===== config.mk =====
export PLATFORM = ihp-sg13g2
export DESIGN_NAME = ekf_spi_cmd_deframer
export DESIGN_NICKNAME = d
export VERILOG_FILES = /design/src/rtl/ekf_spi_cmd_deframer.sv
export SDC_FILE = /design/constraint.sdc
export NUM_CORES = 1
export LEC_CHECK = 0
export ABC_AREA = 0
export BUFFER_PORTS_ARGS = -buffer_cell sg13g2_buf_4
export CELL_PAD_IN_SITES_DETAIL_PLACEMENT = 0
export CELL_PAD_IN_SITES_GLOBAL_PLACEMENT = 1
export CORE_MARGIN = 17
export CORE_UTILIZATION = 56
export DETAILED_ROUTE_END_ITERATION = 8
export PLACE_DENSITY = 0.88
export SYNTH_ARGS = -nofsm -noshare
export SYNTH_HDL_FRONTEND = slang
export SYNTH_SLANG_ARGS = --single-unit

===== constraint.sdc =====
create_clock -name i_clk -period 10.6 [get_ports i_clk]
set_input_delay 2.12 -clock i_clk [delete_from_list [all_inputs] [get_ports i_clk]]
set_output_delay 2.12 -clock i_clk [all_outputs]
set_load 0.1 [all_outputs]

===== src/rtl/ekf_spi_cmd_deframer.sv =====
// SPI byte-stream deframer: cmd, len, len x DATA_WIDTH words -> {cmd,len,data} beats through a small FIFO.
// Optional macro EKF_FRAME_CRC_EN: a trailing CRC-8 byte gates release of the whole frame.
module ekf_spi_cmd_deframer #(
  parameter int DATA_WIDTH = 32,
  parameter int FIFO_DEPTH = 4
) (
  input  logic                  i_clk,
  input  logic                  i_rst,
  input  logic                  i_frame_active,
  input  logic [7:0]            i_rx_byte,
  input  logic                  i_rx_valid,
  output logic [7:0]            o_cmd,
  output logic [7:0]            o_payload_length,
  output logic [DATA_WIDTH-1:0] o_payload_data,
  output logic                  o_payload_valid,
  input  logic                  i_payload_ready,
  output logic                  o_overflow,
  output logic                  o_frame_err,
  input  logic                  i_clr_status
);
  localparam int BYTES = DATA_WIDTH / 8;
  localparam int BCW   = (BYTES > 1) ? $clog2(BYTES) : 1;
  localparam int AW    = $clog2(FIFO_DEPTH);
  localparam int EW    = 16 + DATA_WIDTH;
  localparam logic [AW:0] PTR_ONE = (AW+1)'(1);
  localparam logic [AW:0] DEPTH_P = (AW+1)'(FIFO_DEPTH);

  typedef enum logic [2:0] {S_IDLE, S_CMD, S_LEN, S_DATA, S_DONE, S_RESYNC, S_CRC} state_t;
`ifdef EKF_FRAME_CRC_EN
  localparam state_t S_TAIL = S_CRC;
`else
  localparam state_t S_TAIL = S_DONE;
`endif

  state_t                r_state;
  logic                  r_fa_d;
  logic [7:0]            r_cmd, r_len, r_word_cnt;
  logic [BCW-1:0]        r_byte_cnt;
  logic [DATA_WIDTH-1:0] r_word;
  logic                  r_push_vld;
  logic [EW-1:0]         r_push_beat;
  logic [EW-1:0]         r_mem [FIFO_DEPTH];
  logic [AW:0]           r_rd_ptr, r_wr_ptr, r_wr_spec;
  logic                  r_overflow, r_frame_err;

  logic                  w_byte, w_rise, w_pop, w_full, w_push_ok, w_drop, w_abort, w_crc_bad;
  logic [AW:0]           w_used;
  logic [DATA_WIDTH-1:0] w_word_next;
  logic [EW-1:0]         w_head;

  assign w_byte      = i_rx_valid && i_frame_active;
  assign w_rise      = i_frame_active && !r_fa_d;
  assign w_word_next = (r_word << 8) | DATA_WIDTH'(i_rx_byte);
  assign w_used      = r_wr_spec - r_rd_ptr;
  assign w_full      = (w_used == DEPTH_P);
  assign w_pop       = o_payload_valid && i_payload_ready;
  assign w_push_ok   = r_push_vld && (!w_full || w_pop);
  assign w_drop      = r_push_vld && w_full && !w_pop;
  assign w_abort     = !i_frame_active && ((r_state == S_CMD) || (r_state == S_LEN) ||
                                           (r_state == S_DATA) || (r_state == S_CRC));

`ifdef EKF_FRAME_CRC_EN
  logic [7:0] r_crc;
  logic       w_commit, w_rollback;

  function automatic logic [7:0] crc8_byte(input logic [7:0] crc, input logic [7:0] b);
    logic [7:0] c;
    c = crc ^ b;
    for (int k = 0; k < 8; k++) c = c[7] ? ((c << 1) ^ 8'h07) : (c << 1);
    return c;
  endfunction

  assign w_crc_bad  = (r_state == S_CRC) && w_byte && (i_rx_byte != r_crc);
  assign w_commit   = (r_state == S_CRC) && w_byte && (i_rx_byte == r_crc);
  assign w_rollback = w_abort || w_crc_bad || w_drop;

  // running CRC over cmd, len and data bytes of the current frame
  always_ff @(posedge i_clk or posedge i_rst) begin
    if (i_rst) r_crc <= 8'h00;
    else if (r_state == S_IDLE) r_crc <= 8'h00;
    else if (w_byte && ((r_state == S_CMD) || (r_state == S_LEN) || (r_state == S_DATA)))
      r_crc <= crc8_byte(r_crc, i_rx_byte);
  end
`else
  assign w_crc_bad = 1'b0;
`endif

  // parser FSM; a dropped beat forces RESYNC so the rest of the frame is discarded
  always_ff @(posedge i_clk or posedge i_rst) begin
    if (i_rst) begin
      r_state     <= S_IDLE;
      r_fa_d      <= 1'b1;  // a frame already active at reset release must not look like a rise
      r_cmd       <= 8'h00;
      r_len       <= 8'h00;
      r_word_cnt  <= 8'h00;
      r_byte_cnt  <= '0;
      r_word      <= '0;
      r_push_vld  <= 1'b0;
      r_push_beat <= '0;
      r_overflow  <= 1'b0;
      r_frame_err <= 1'b0;
    end else begin
      r_fa_d     <= i_frame_active;
      r_push_vld <= 1'b0;
      if (w_drop) r_overflow <= 1'b1;
      else if (i_clr_status) r_overflow <= 1'b0;
      if (w_abort || w_crc_bad) r_frame_err <= 1'b1;
      else if (i_clr_status) r_frame_err <= 1'b0;
      case (r_state)
        S_IDLE: if (w_rise) r_state <= S_CMD;
        S_CMD: begin
          if (!i_frame_active) r_state <= S_IDLE;
          else if (w_byte) begin
            r_cmd   <= i_rx_byte;
            r_state <= S_LEN;
          end
        end
        S_LEN: begin
          if (!i_frame_active) r_state <= S_IDLE;
          else if (w_byte) begin
            r_len       <= i_rx_byte;
            r_word_cnt  <= 8'h00;
            r_byte_cnt  <= '0;
            r_push_vld  <= 1'b1;
            r_push_beat <= {r_cmd, i_rx_byte, {DATA_WIDTH{1'b0}}};
            r_state     <= (i_rx_byte == 8'h00) ? S_TAIL : S_DATA;
          end
        end
        S_DATA: begin
          if (!i_frame_active) r_state <= S_IDLE;
          else if (w_byte) begin
            r_word <= w_word_next;
            if (r_byte_cnt == BCW'(BYTES - 1)) begin
              r_byte_cnt  <= '0;
              r_push_vld  <= 1'b1;
              r_push_beat <= {r_cmd, r_len, w_word_next};
              r_word_cnt  <= r_word_cnt + 8'd1;
              if (r_word_cnt == r_len - 8'd1) r_state <= S_TAIL;
            end else begin
              r_byte_cnt <= r_byte_cnt + BCW'(1);
            end
          end
        end
`ifdef EKF_FRAME_CRC_EN
        S_CRC: begin
          if (!i_frame_active) r_state <= S_IDLE;
          else if (w_byte) r_state <= S_DONE;
        end
`endif
        S_DONE, S_RESYNC: if (!i_frame_active) r_state <= S_IDLE;
        default: r_state <= S_IDLE;
      endcase
      if (w_drop && i_frame_active) begin
        r_state    <= S_RESYNC;
        r_push_vld <= 1'b0;
      end
    end
  end

  // beat FIFO; with CRC enabled r_wr_spec runs ahead of the visible tail until commit
  always_ff @(posedge i_clk or posedge i_rst) begin
    if (i_rst) begin
      r_rd_ptr  <= '0;
      r_wr_ptr  <= '0;
      r_wr_spec <= '0;
      for (int i = 0; i < FIFO_DEPTH; i++) r_mem[i] <= '0;
    end else begin
      if (w_pop) r_rd_ptr <= r_rd_ptr + PTR_ONE;
      if (w_push_ok) r_mem[r_wr_spec[AW-1:0]] <= r_push_beat;
`ifdef EKF_FRAME_CRC_EN
      if (w_rollback) r_wr_spec <= r_wr_ptr;
      else if (w_push_ok) r_wr_spec <= r_wr_spec + PTR_ONE;
      if (w_commit) r_wr_ptr <= w_push_ok ? (r_wr_spec + PTR_ONE) : r_wr_spec;
`else
      if (w_push_ok) begin
        r_wr_spec <= r_wr_spec + PTR_ONE;
        r_wr_ptr  <= r_wr_ptr + PTR_ONE;
      end
`endif
    end
  end

  assign w_head           = r_mem[r_rd_ptr[AW-1:0]];
  assign o_cmd            = w_head[EW-1 -: 8];
  assign o_payload_length = w_head[EW-9 -: 8];
  assign o_payload_data   = w_head[DATA_WIDTH-1:0];
  assign o_payload_valid  = (r_wr_ptr != r_rd_ptr);
  assign o_overflow       = r_overflow;
  assign o_frame_err      = r_frame_err;
endmodule


; After elaboration in Yosys (flattened, before gate mapping)
; Cells that the tools add are included.
[classes]
order_cmp = 3
n_mux = 47
n_reduce_logical = 29
eq_ne = 22
bitwise = 3
n_addsub = 7
[op_table]
columns = op, n
row1 = $mux W48, 8
row2 = $bwmux W192, 1
row3 = $bmux W48 S2, 1
row4 = $demux W48 S2, 1
row5 = $pmux W48 S2, 1
row6 = $mux W8, 5
row7 = $mux W3, 12
row8 = $or A32 B8 Y32, 1
row9 = $pmux W8 S2, 1
row10 = $pmux W3 S5, 1
row11 = $eq A3 B3 Y1 const B, 4
row12 = $ne A4 B3 Y1 const B, 3
row13 = $mux W2, 5
row14 = $add A3 B1 Y3 const B, 3
row15 = $logic_and A1 B1 Y1, 9
row16 = $mux W1, 9
row17 = $reduce_and A3 Y1, 3
row18 = $add A8 B1 Y8 const B, 1
row19 = $eq A8 B8 Y1, 1
row20 = $logic_not A8 Y1, 1
row21 = $ne A2 B2 Y1 const B, 4
row22 = $ne A4 B2 Y1 const B, 2
row23 = $sub A8 B1 Y8 const B, 1
row24 = $reduce_and A7 Y1, 1
row25 = other kinds (20), 32
[word_totals]
reg_bits = 306
output_inout_bits = 51
inputBits = 14

; Logic depth before layout (Yosys ltp)
; Gate-level depths: netlist of run 1.
[logic_depth]
ltp_word = 8
mapped_depth = 10
mapped_depth_nobuf = 6

; Least setup slack after synthesis of run 1
; No wires, ideal clock.
[synth_timing]
path_type = register to output
start = register r_rd_ptr[0]
end = output o_cmd[0]
t_arrival_ns = 1.152
stages_incl_launch_ff = 4
path_buffers = 2
slack_ns = 7.328
required_time_ns = 8.480
path_cell_list = dfrbpq_1 buf_8 buf_1 mux4_1
[synth_between]
elab_chain_len = 4
[synth_rtl]
columns = item, line_no
row1 = "start, declared", 43  ; logic [AW:0] r_rd_ptr, r_wr_ptr, r_wr_spec;
row2 = "start signal, assigned", 168  ; if (w_pop) r_rd_ptr <= r_rd_ptr + PTR_ONE;
row3 = $not A2 Y3 (not written as such), 183  ; assign w_head = r_mem[r_rd_ptr[AW-1:0]];
row4 = $bmux W48 S2, 183
row5 = $mux W48 (not written as such) (2 in series), 183
row6 = "end, declared", 12  ; output logic [7:0] o_cmd,
; Every way passes these cells. The select of a mux whose other input is x is not followed.

; Worst setup path in the final report of run 1
[layout_timing]
start = register r_rd_ptr[0]
end = output o_payload_data[3]
[layout_between]
elab_chain_len = 4
[layout_rtl]
columns = item, line_no
row1 = $not A2 Y3 (not written as such), 183
row2 = $bmux W48 S2, 183
row3 = $mux W48 (not written as such) (2 in series), 183
row4 = "end, declared", 14  ; output logic [DATA_WIDTH-1:0] o_payload_data,
; Every way passes these cells. The select of a mux whose other input is x is not followed.

==> results.yml, run 1 <==
final_layout:
  fin_cells: 1069
  nets: 1083
  fill_cells: 1834
  utilization_pct: 64.0
  multi_input_area_sq_mm: 0.00818
  area_delta_synth_final_pct: 11.4
  layout-drive-gt1-share_pct: 11.2
  ff_latch_area_sq_mm: 0.0150
  design_area_sq_mm: 0.0273
  diodes: 0
cts:
  postCtsSetupRepairBufs: 0
  cts_hold_buffers: 0
  root_buffer: "buf_8"
  cts.sink_count: 306
  cts-resized-gates: 0
  h-tree-depth: 3
  worstSkewPairLatency_ns: 0.31
  cts_buffer_depth: 3
  cts_made_buffers: 48
  cts_tree: "built"
  path_clk_slew_ns: 0.03
die:
  dieArea_sq_mm: 0.0591
  tap_cells: 0
  start_util_pct: 57.4
  ios: 65
  design.core.area_sq_mm: 0.0426
  rows: 54
  chipHeight_microns: 243
  die_w_microns: 243
global_route:
  grt_usage_pct: 8.55
  grt_pass1_vias: 8342
  grt_pass1_wl_microns: 59900
  grt_max_degree: 9
  grt_overflow: 0
  grt_antenna_before_repair: 0
timing:
  tightest_slew_ns: 0.578
  skew_ns: 0.00753
  rsz0062_at_grt: "false"
  final_max_slew_viol_count: 0
  report.final.setup_viol: 0
  fmax_mhz: 241
  setup_tns_ns: 0
  fin_ws_ns: 6.45
  whs_ns: 0.291
  drv_fanout: 0
  finalHoldViolCount: 0
  timing.slew.headroom_pct: 77.0
  fin_crit_ns: 4.15
  finalCritPeriodShare_pct: 39.2
synthesis:
  yosysTopAreaCellShare_pct: 61.2
  synth-main-ff-cell: "dfrbpq_1"
  yosys.area.top_type: "dfrbpq_1"
  synth.avg_cell_area_sq_um: 27.1
  yosysSeqAreaShare_pct: 61.2
  ys_seq_elements: 306
  yosys-top-cells-count: "dfrbpq_1 (306), mux2_1 (234), inv_1 (50)"
  synth_warnings: 1
  ys_top_cells_by_area: "dfrbpq_1 (61%), mux2_1 (17%), mux4_1 (7.5%), a22oi_1 (1.9%), buf_16 (1.5%)"
  ys_types: 35
  syn_inst: 905
  syn_area_sq_mm: 0.0245
  yosysMostFrequentCell: "dfrbpq_1"
  synth_fp_nets: 919
worst_setup_path:
  worstPathArrival_ns: 2.03
  worst_path_most_repeated_cell: "buf_1"
  crit_type: "reg2out"
  path_cells: "buf_1 -> buf_1 -> buf_1 -> mux4_1 -> buf_4"
  rr_worst_depth: 11
  end_kind: "primary output"
  required_ns: 8.48
  cp_slowest_cell: "buf_1"
  max_stage_delay_ns: 0.38
  startpoint_type: "register"
  critPathMaxFanout: 8
outcome:
  status: "finished clean"
placement:
  dp_hpwl_microns: 27900
  dp.cells: 1019
  gp_congestion: 0.475
  dp_slack_ns: 6.68
  port_buffers: 64
  placed_area_sq_mm: 0.0252
drt:
  avgRoutedWirePerCell_microns: 35.6
  drc: 0
  vias_per_cell: 6.97
  vias: 7451
  drt_iter0_markers: 296
  routed_wl_microns: 38100
  dr.pass1.iters: 4
  metal2_length_microns: 20300
  metal3WireLength_microns: 17500
  dr_wl_metal4_microns: 326
  final_antenna_net_count: 0
pwr:
  combinationalPowerShare_pct: 24.8
  p_clk_share_pct: 21.6
  seqPwrFrac_pct: 53.6
  p_sw_mw: 1.08
  ir_drop_mv: 1.92
  power_leakage_nw: 1180
  powerDensity_mw_per_mm2: 161
  swShare_pct: 24.7
  fin_total_pwr_mw: 4.39
  intPower_mw: 3.30
hold_path:
  hp-class: "reg2reg"
  min_path_cells: 2
flow_run:
  maxCapViolations: 0
power groups by stage:
stage | Clock (mW) | Sequential (mW) | Combinational, mW
after detailed placement | 0 | 2.36 | 1.09
final | 0.948 | 2.35 | 1.09
after floorplan | 0 | 2.29 | 0.938
after global routing | 0.991 | 2.39 | 1.15
after global placement | 0 | 2.36 | 1.08
after CTS | 0.952 | 2.35 | 1.10
layout by cell type (no fill, tap or decap), types with 2 or more instances in the layout:
cell type	instances
a221oi_1	4
dfrbpq_1	306
nor2_1	20
nor3_1	3
buf_4	64
nand2_1	29
a21o_1	4
or2_1	4
nand3b_1	2
o21ai_1	16
xnor2_1	19
buf_1	112
nand2b_1	3
a22oi_1	43
buf_16	41
buf_8	9
inv_1	50
nor2b_1	4
a21oi_1	6
mux2_1	234
xor2_1	8
nor4_1	6
nand3_1	11
mux4_1	48
nor4_2	2
and3_1	4
and2_1	10
metal layers:
layer | up-vias | track usage (%) | part of all wire, %
Metal4 | 2 | 0 | 0.86
Metal1 | 3866 | - | -
Metal3 | 54 | 14.4 | 46
Metal2 | 3529 | 20.4 | 53
Metal5 | - | 0 | 0.013
worst paths after layout:
| kind | from | to | slack (ns) |
|---|---|---|---|
| worst max register to register | r_rd_ptr[0] | r_mem[67] | 7.69 |
| worst max-delay path | r_rd_ptr[0] | o_payload_data[3] | 6.45 |
| min in group asynchronous | i_rst | r_mem[0] | 2.16 |
| max in group asynchronous | i_rst | r_mem[67] | 7.16 |
| worst min-delay path | o_frame_err | o_frame_err | 0.29 |
| worst min register to register | o_frame_err | o_frame_err | 0.29 |
state kept, by name (all words and copies together) (netlist names):
| register | cells |
|---|---|
| o_frame_err | 1 |
| r_push_vld | 1 |
| r_push_beat | 48 |
| o_overflow | 1 |
| r_wr_spec | 3 |
| r_mem | 192 |
| r_fa_d | 1 |
| r_word_cnt | 8 |
| r_rd_ptr | 3 |
| r_len | 8 |
| r_byte_cnt | 2 |
| r_wr_ptr | 3 |
| r_word | 24 |
| r_cmd | 8 |
| r_state | 3 |
critical path, delay by kind of cell, from the launching register on:
| kind | cells | cell delay (ns) |
|---|---|---|
| muxes | 1 | 0.29 |
| DFF | 1 | 0.26 |
| buffers and inverters | 4 | 1.18 |
final cells by class:
cell class                      count  share of cell area [%]
Timing Repair Buffer              176                    6.39
Multi-Input combinational cell    486                    30.0
Sequential cell                   306                    55.0
Clock buffer                       50                    7.60
Inverter                           51                    1.02
cells by family after synthesis:
logic type      Yosys count  synth area share (%)
simple gates            103                  3.79
xor+xnor                 27                  1.60
buf+inv                 113                  5.35
flops                   306                  61.2
mux                     282                  24.8
compound gates           74                  3.22
No activity file was read; power rests on OpenSTA's default activity.
==> run 2, diff against run 1 <==
Settings changed: ABC_AREA 0 to 1, CORE_UTILIZATION 56 to 49, PLACE_DENSITY 0.88 to 0.83.
Clock period 10.6 ns to 4 ns, I/O delays scaled along.
==> results.yml, run 2 <==
outcome:
  status: "finished clean"
global_route:
  grt_pass1_wl_microns: 69000
  grt_max_degree: 9
  grt_usage_pct: 8.69
  grt_overflow: 0
  grt_pass1_vias: 10451
  grt_antenna_before_repair: 0
synthesis:
  synth_simple_gate_area_share_pct: 13.8
  synth_warnings: 1
  synth_comb_area_leader: "compound AO/OA/AOI/OAI gates"
  synth_fp_nets: 1412
  synth_mux_area_share_pct: 0.150
  synth-main-ff-cell: "dfrbpq_1"
  synth.avg_cell_area_sq_um: 17.3
  yosys-top-cells-count: "o21ai_1 (357), dfrbpq_1 (306), nand2_1 (297)"
  ys_seq_elements: 306
  synth_compound_area_share_pct: 16.6
  syn_area_sq_mm: 0.0242
  synth-xor-area-share_pct: 1.14
  yosysSeqAreaShare_pct: 62.0
  syn_inst: 1398
  yosysMostFrequentCell: "o21ai_1"
  yosys.area.top_type: "dfrbpq_1"
  yosysTopAreaCellShare_pct: 62.0
  ys_types: 26
  ys_top_cells_by_area: "dfrbpq_1 (62%), o21ai_1 (13%), nand2_1 (8.9%), nor2_1 (2.8%), a22oi_1 (2.3%)"
timing:
  fmax_mhz: 361
  rsz0062_at_grt: "false"
  tightest_slew_ns: 0.548
  drv_fanout: 0
  final_max_slew_viol_count: 0
  whs_ns: 0.283
  fin_crit_ns: 2.77
  finalHoldViolCount: 0
  report.final.setup_viol: 0
  setup_tns_ns: 0
  finalCritPeriodShare_pct: 69.2
  timing.slew.headroom_pct: 78.1
  skew_ns: 0.00839
die:
  dieArea_sq_mm: 0.0656
  ios: 65
  design.core.area_sq_mm: 0.0486
  tap_cells: 0
  chipHeight_microns: 256
  rows: 58
  die_w_microns: 256
  start_util_pct: 49.7
hold_path:
  hp-class: "reg2reg"
cts:
  cts_made_buffers: 48
  cts_buffer_depth: 3
  root_buffer: "buf_8"
  worstSkewPairLatency_ns: 0.31
  cts-resized-gates: 0
  cts_hold_buffers: 0
  cts_tree: "built"
  cts.sink_count: 306
  postCtsSetupRepairBufs: 0
  h-tree-depth: 3
  path_clk_slew_ns: 0.03
final_layout:
  nets: 1609
  diodes: 0
  top_register: "r_mem"
  ff_latch_area_sq_mm: 0.0150
  layout-drive-gt1-share_pct: 8.28
  top_regs: "r_mem: 192 flops, r_push_beat: 48 flops, r_word: 24 flops"
  multi_input_area_sq_mm: 0.00768
  fill_cells: 2521
  layout_common_cells: "o21ai_1 (357), dfrbpq_1 (306), nand2_1 (297)"
  area_delta_synth_final_pct: 13.8
  largest_register_ff_count: 192
  final_common_cell: "o21ai_1"
worst_setup_path:
  critPathMaxFanout: 8
  crit_type: "reg2out"
  startpoint_type: "register"
  worstPathArrival_ns: 1.97
  end_kind: "primary output"
  required_ns: 3.20
drt:
  final_antenna_net_count: 0
  dr.pass1.iters: 5
  vias_per_cell: 6.37
  drc: 0
  routed_wl_microns: 43100
  drt_iter0_markers: 521
  vias: 10164
  avgRoutedWirePerCell_microns: 27.0
pwr:
  combinationalPowerShare_pct: 28.4
  ir_drop_mv: 5.81
  p_clk_share_pct: 20.5
  powerDensity_mw_per_mm2: 447
  power_leakage_nw: 1500
  swShare_pct: 31.0
  p_sw_mw: 3.82
  intPower_mw: 8.48
  seqPwrFrac_pct: 51.1
flow_run:
  maxCapViolations: 0
placement:
  dp_hpwl_microns: 32800
  port_buffers: 64
  gp_congestion: 0.481
[run 2: cell families after synthesis]
| group | Yosys count |
|---|---|
| mux | 2 |
| flops | 306 |
| buf+inv | 196 |
| simple gates | 442 |
| compound gates | 433 |
| xor+xnor | 19 |
[run 2: final cells by class]
| class | instances | share of cell area (%) |
|---|---|---|
| repair buffers | 238 | 7.98 |
| flip-flops and latches | 306 | 54.5 |
| multi-input cells | 896 | 27.9 |
| clock buffers | 50 | 7.53 |
| inverters | 105 | 2.14 |
[run 2: per-layer routing]
layer	wire (microns)	part of all wire, %	vias up	track usage (%)
Metal2	22000	51	4736	20.5
Metal3	20400	47	125	14.8
Metal1	-	-	5301	-
Metal4	698	1.6	2	0.0132
Metal5	9	0.021	-	0
[run 2: power by group through the flow]
stage               logic, mW  clock network (mW)  registers [mW]
CTS                      3.52                2.53            6.28
detailed placement       3.50                   0            6.31
finish                   3.50                2.52            6.28
floorplan                2.57                   0            6.21
global placement         3.45                   0            6.31
global route             3.81                2.63            6.37
[run 2: per-stage QoR]
step | total power, mW | std cells | util (%) | cell area [sq um] | worst slack [ns]
after floorplan | 8.78 | 1398 | - | 24200 | 0.386
after global placement | 9.76 | 1545 | 52.4 | 25500 | 1.54
after detailed placement | 9.81 | 1545 | 52.4 | 25500 | 1.47
after CTS | 12.3 | 1595 | 56.6 | 27500 | 1.20
after global routing | 12.8 | 1595 | 56.6 | 27500 | 1.01
final | 12.3 | 1595 | 56.6 | 27500 | 1.23
[run 2: worst max-delay path, cell delays in order (launching register included)]
cell	delay, ns
dfrbpq_1	0.21
inv_1	0.14
buf_1	0.18
buf_1	0.16
buf_1	0.17
buf_1	0.19
buf_1	0.20
o21ai_1	0.09
o21ai_1	0.12
buf_4	0.20
[run 2: worst paths after layout]
kind	from	cells past startpoint	endpoint	slack [ns]
hold / removal	r_word[16]	2	r_push_beat[24]	0.28
max in group asynchronous	i_rst	7	r_mem[126]	2.23
setup / recovery	r_rd_ptr[1]	9	o_payload_length[4]	1.23
hold reg to reg	r_word[16]	2	r_push_beat[24]	0.28
setup reg to reg	r_rd_ptr[0]	11	r_mem[175]	1.60
min in group asynchronous	i_rst	2	r_mem[5]	0.75
==> run 3, diff against run 2 <==
Settings changed: CORE_UTILIZATION 49 to 44, PLACE_DENSITY 0.83 to 0.78.
Clock period 4 ns to 2.3 ns, I/O delays scaled along.
==> results.yml, run 3 (same netlist as run 2, synthesis figures left out) <==
placement:
  port_buffers: 64
  dp_hpwl_microns: 33800
  gp_congestion: 0.470
  dp.cells: 1569
cts:
  worstSkewPairLatency_ns: 0.31
  h-tree-depth: 3
  cts.sink_count: 306
  cts_made_buffers: 48
  cts_buffer_depth: 3
  root_buffer: "buf_8"
  path_clk_slew_ns: 0.03
  cts_tree: "built"
  cts_hold_buffers: 0
global_route:
  grt_pass1_vias: 10463
  grt_max_degree: 9
  grt_antenna_before_repair: 0
  grt_pass1_wl_microns: 69900
  grt_overflow: 0
  grt_usage_pct: 8.03
drt:
  drc: 0
  vias: 10015
  avgRoutedWirePerCell_microns: 27.2
  dr.max_layer_used: "Metal5"
  routed_wl_microns: 44100
  metal3WireLength_microns: 20800
  dr_wl_metal4_microns: 578
  dr.pass1.iters: 4
  final_antenna_net_count: 0
  vias_per_cell: 6.19
  drt_iter0_markers: 534
  metal2_length_microns: 22700
hold_path:
  worst_hold_path.endpoint: "r_mem[101]"
  hp-class: "reg2reg"
  min_path_cells: 2
  worstHoldStart: "r_mem[101]"
die:
  tap_cells: 0
  design.core.area_sq_mm: 0.0539
  start_util_pct: 44.9
  chipHeight_microns: 268
  rows: 61
  die_w_microns: 268
  ios: 65
  dieArea_sq_mm: 0.0721
worst_setup_path:
  rr_worst_depth: 10
  end_kind: "primary output"
  startpoint_type: "register"
  r2r_setup_slack_ns: 0.45
  critPathMaxFanout: 8
  worstPathArrival_ns: 1.67
  crit_type: "reg2out"
  required_ns: 1.84
  reg2reg_to: "r_mem[50]"
  r2r_start: "r_rd_ptr[0]"
final_layout:
  top_regs: "r_mem: 192 flops, r_push_beat: 48 flops, r_word: 24 flops"
  nets: 1633
  fill_cells: 2994
  layout-drive-gt1-share_pct: 8.89
  area_delta_synth_final_pct: 14.8
  ff_latch_area_sq_mm: 0.0150
  multi_input_area_sq_mm: 0.00768
  final_common_cell: "o21ai_1"
  layout_common_cells: "o21ai_1 (357), dfrbpq_1 (306), nand2_1 (297)"
  fin_cells: 1619
  top_register: "r_mem"
  diodes: 0
  largest_register_ff_count: 192
pwr:
  powerDensity_mw_per_mm2: 772
  power_leakage_nw: 1810
  ir_drop_mv: 12.2
timing:
  fin_crit_ns: 2.13
  report.final.setup_viol: 0
  whs_ns: 0.286
  rsz0062_at_grt: "false"
  tightest_slew_ns: 0.274
  finalHoldViolCount: 0
  skew_ns: 0.0103
  fmax_mhz: 469
  setup_tns_ns: 0
  final_max_slew_viol_count: 0
  finalCritPeriodShare_pct: 92.6
  drv_fanout: 0
  timing.slew.headroom_pct: 89.1
flow_run:
  maxCapViolations: 0
outcome:
  status: "finished clean"
run 3: what timing repair did:
item                                    CTS  global route
gates resized for setup                   0             2
endpoints found under the setup margin    0             3
setup buffers                             0             0
run 3: worst max-delay path: stages, from the launching register on:
cell and delay (ns):
dfrbpq_1 0.24, buf_1 0.19, buf_1 0.22, buf_1 0.25, o21ai_1 0.11, o21ai_1 0.15
buf_4 0.21
run 3: cell type report:
type	count	area share (%)
flip-flops and latches	306	54.0
multi-input cells	896	27.7
repair buffers	262	8.76
clock buffers	50	7.46
inverters	105	2.14
run 3: stage by stage:
step / utilization, % / power, mW / worst slack [ns] / cell area (sq um)
2_1_floorplan: - / 15.2 / 0.298 / 24200
3_3_place_gp: 47.7 / 17.0 / 0.446 / 25700
3_5_place_dp: 47.7 / 17.1 / 0.435 / 25700
4_1_cts: 51.5 / 21.5 / 0.0917 / 27800
5_1_grt: 51.5 / 22.3 / 0.0401 / 27800
6_report: 51.5 / 21.4 / 0.169 / 27800
run 3: worst max-delay path by stage:
| stage | start | end | slack [ns] |
|---|---|---|---|
| 2_1_floorplan | i_rst | o_frame_err | 0.30 |
| 3_3_place_gp | r_rd_ptr[1] | o_payload_length[4] | 0.45 |
| 3_5_place_dp | r_rd_ptr[1] | o_payload_length[1] | 0.43 |
| 4_1_cts | r_rd_ptr[1] | o_payload_length[1] | 0.09 |
| 5_1_grt | r_rd_ptr[0] | o_payload_length[4] | 0.04 |
| 6_report | r_rd_ptr[0] | o_payload_length[1] | 0.17 |
run 3: metal layers:
layer / track usage, % / vias to the layer above
Metal5: 0 / -
Metal4: 0 / 2
Metal3: 13.8 / 98
Metal2: 18.8 / 4567
Metal1: - / 5348
run 3: where the power goes:
| group | internal, mW | total, mW | switching (mW) |
|---|---|---|---|
| sequential | 10.2 | 10.9 | 0.744 |
| clock | 2.87 | 4.38 | 1.51 |
| combinational | 1.75 | 6.13 | 4.39 |
| total | 14.8 | 21.4 | 6.64 |
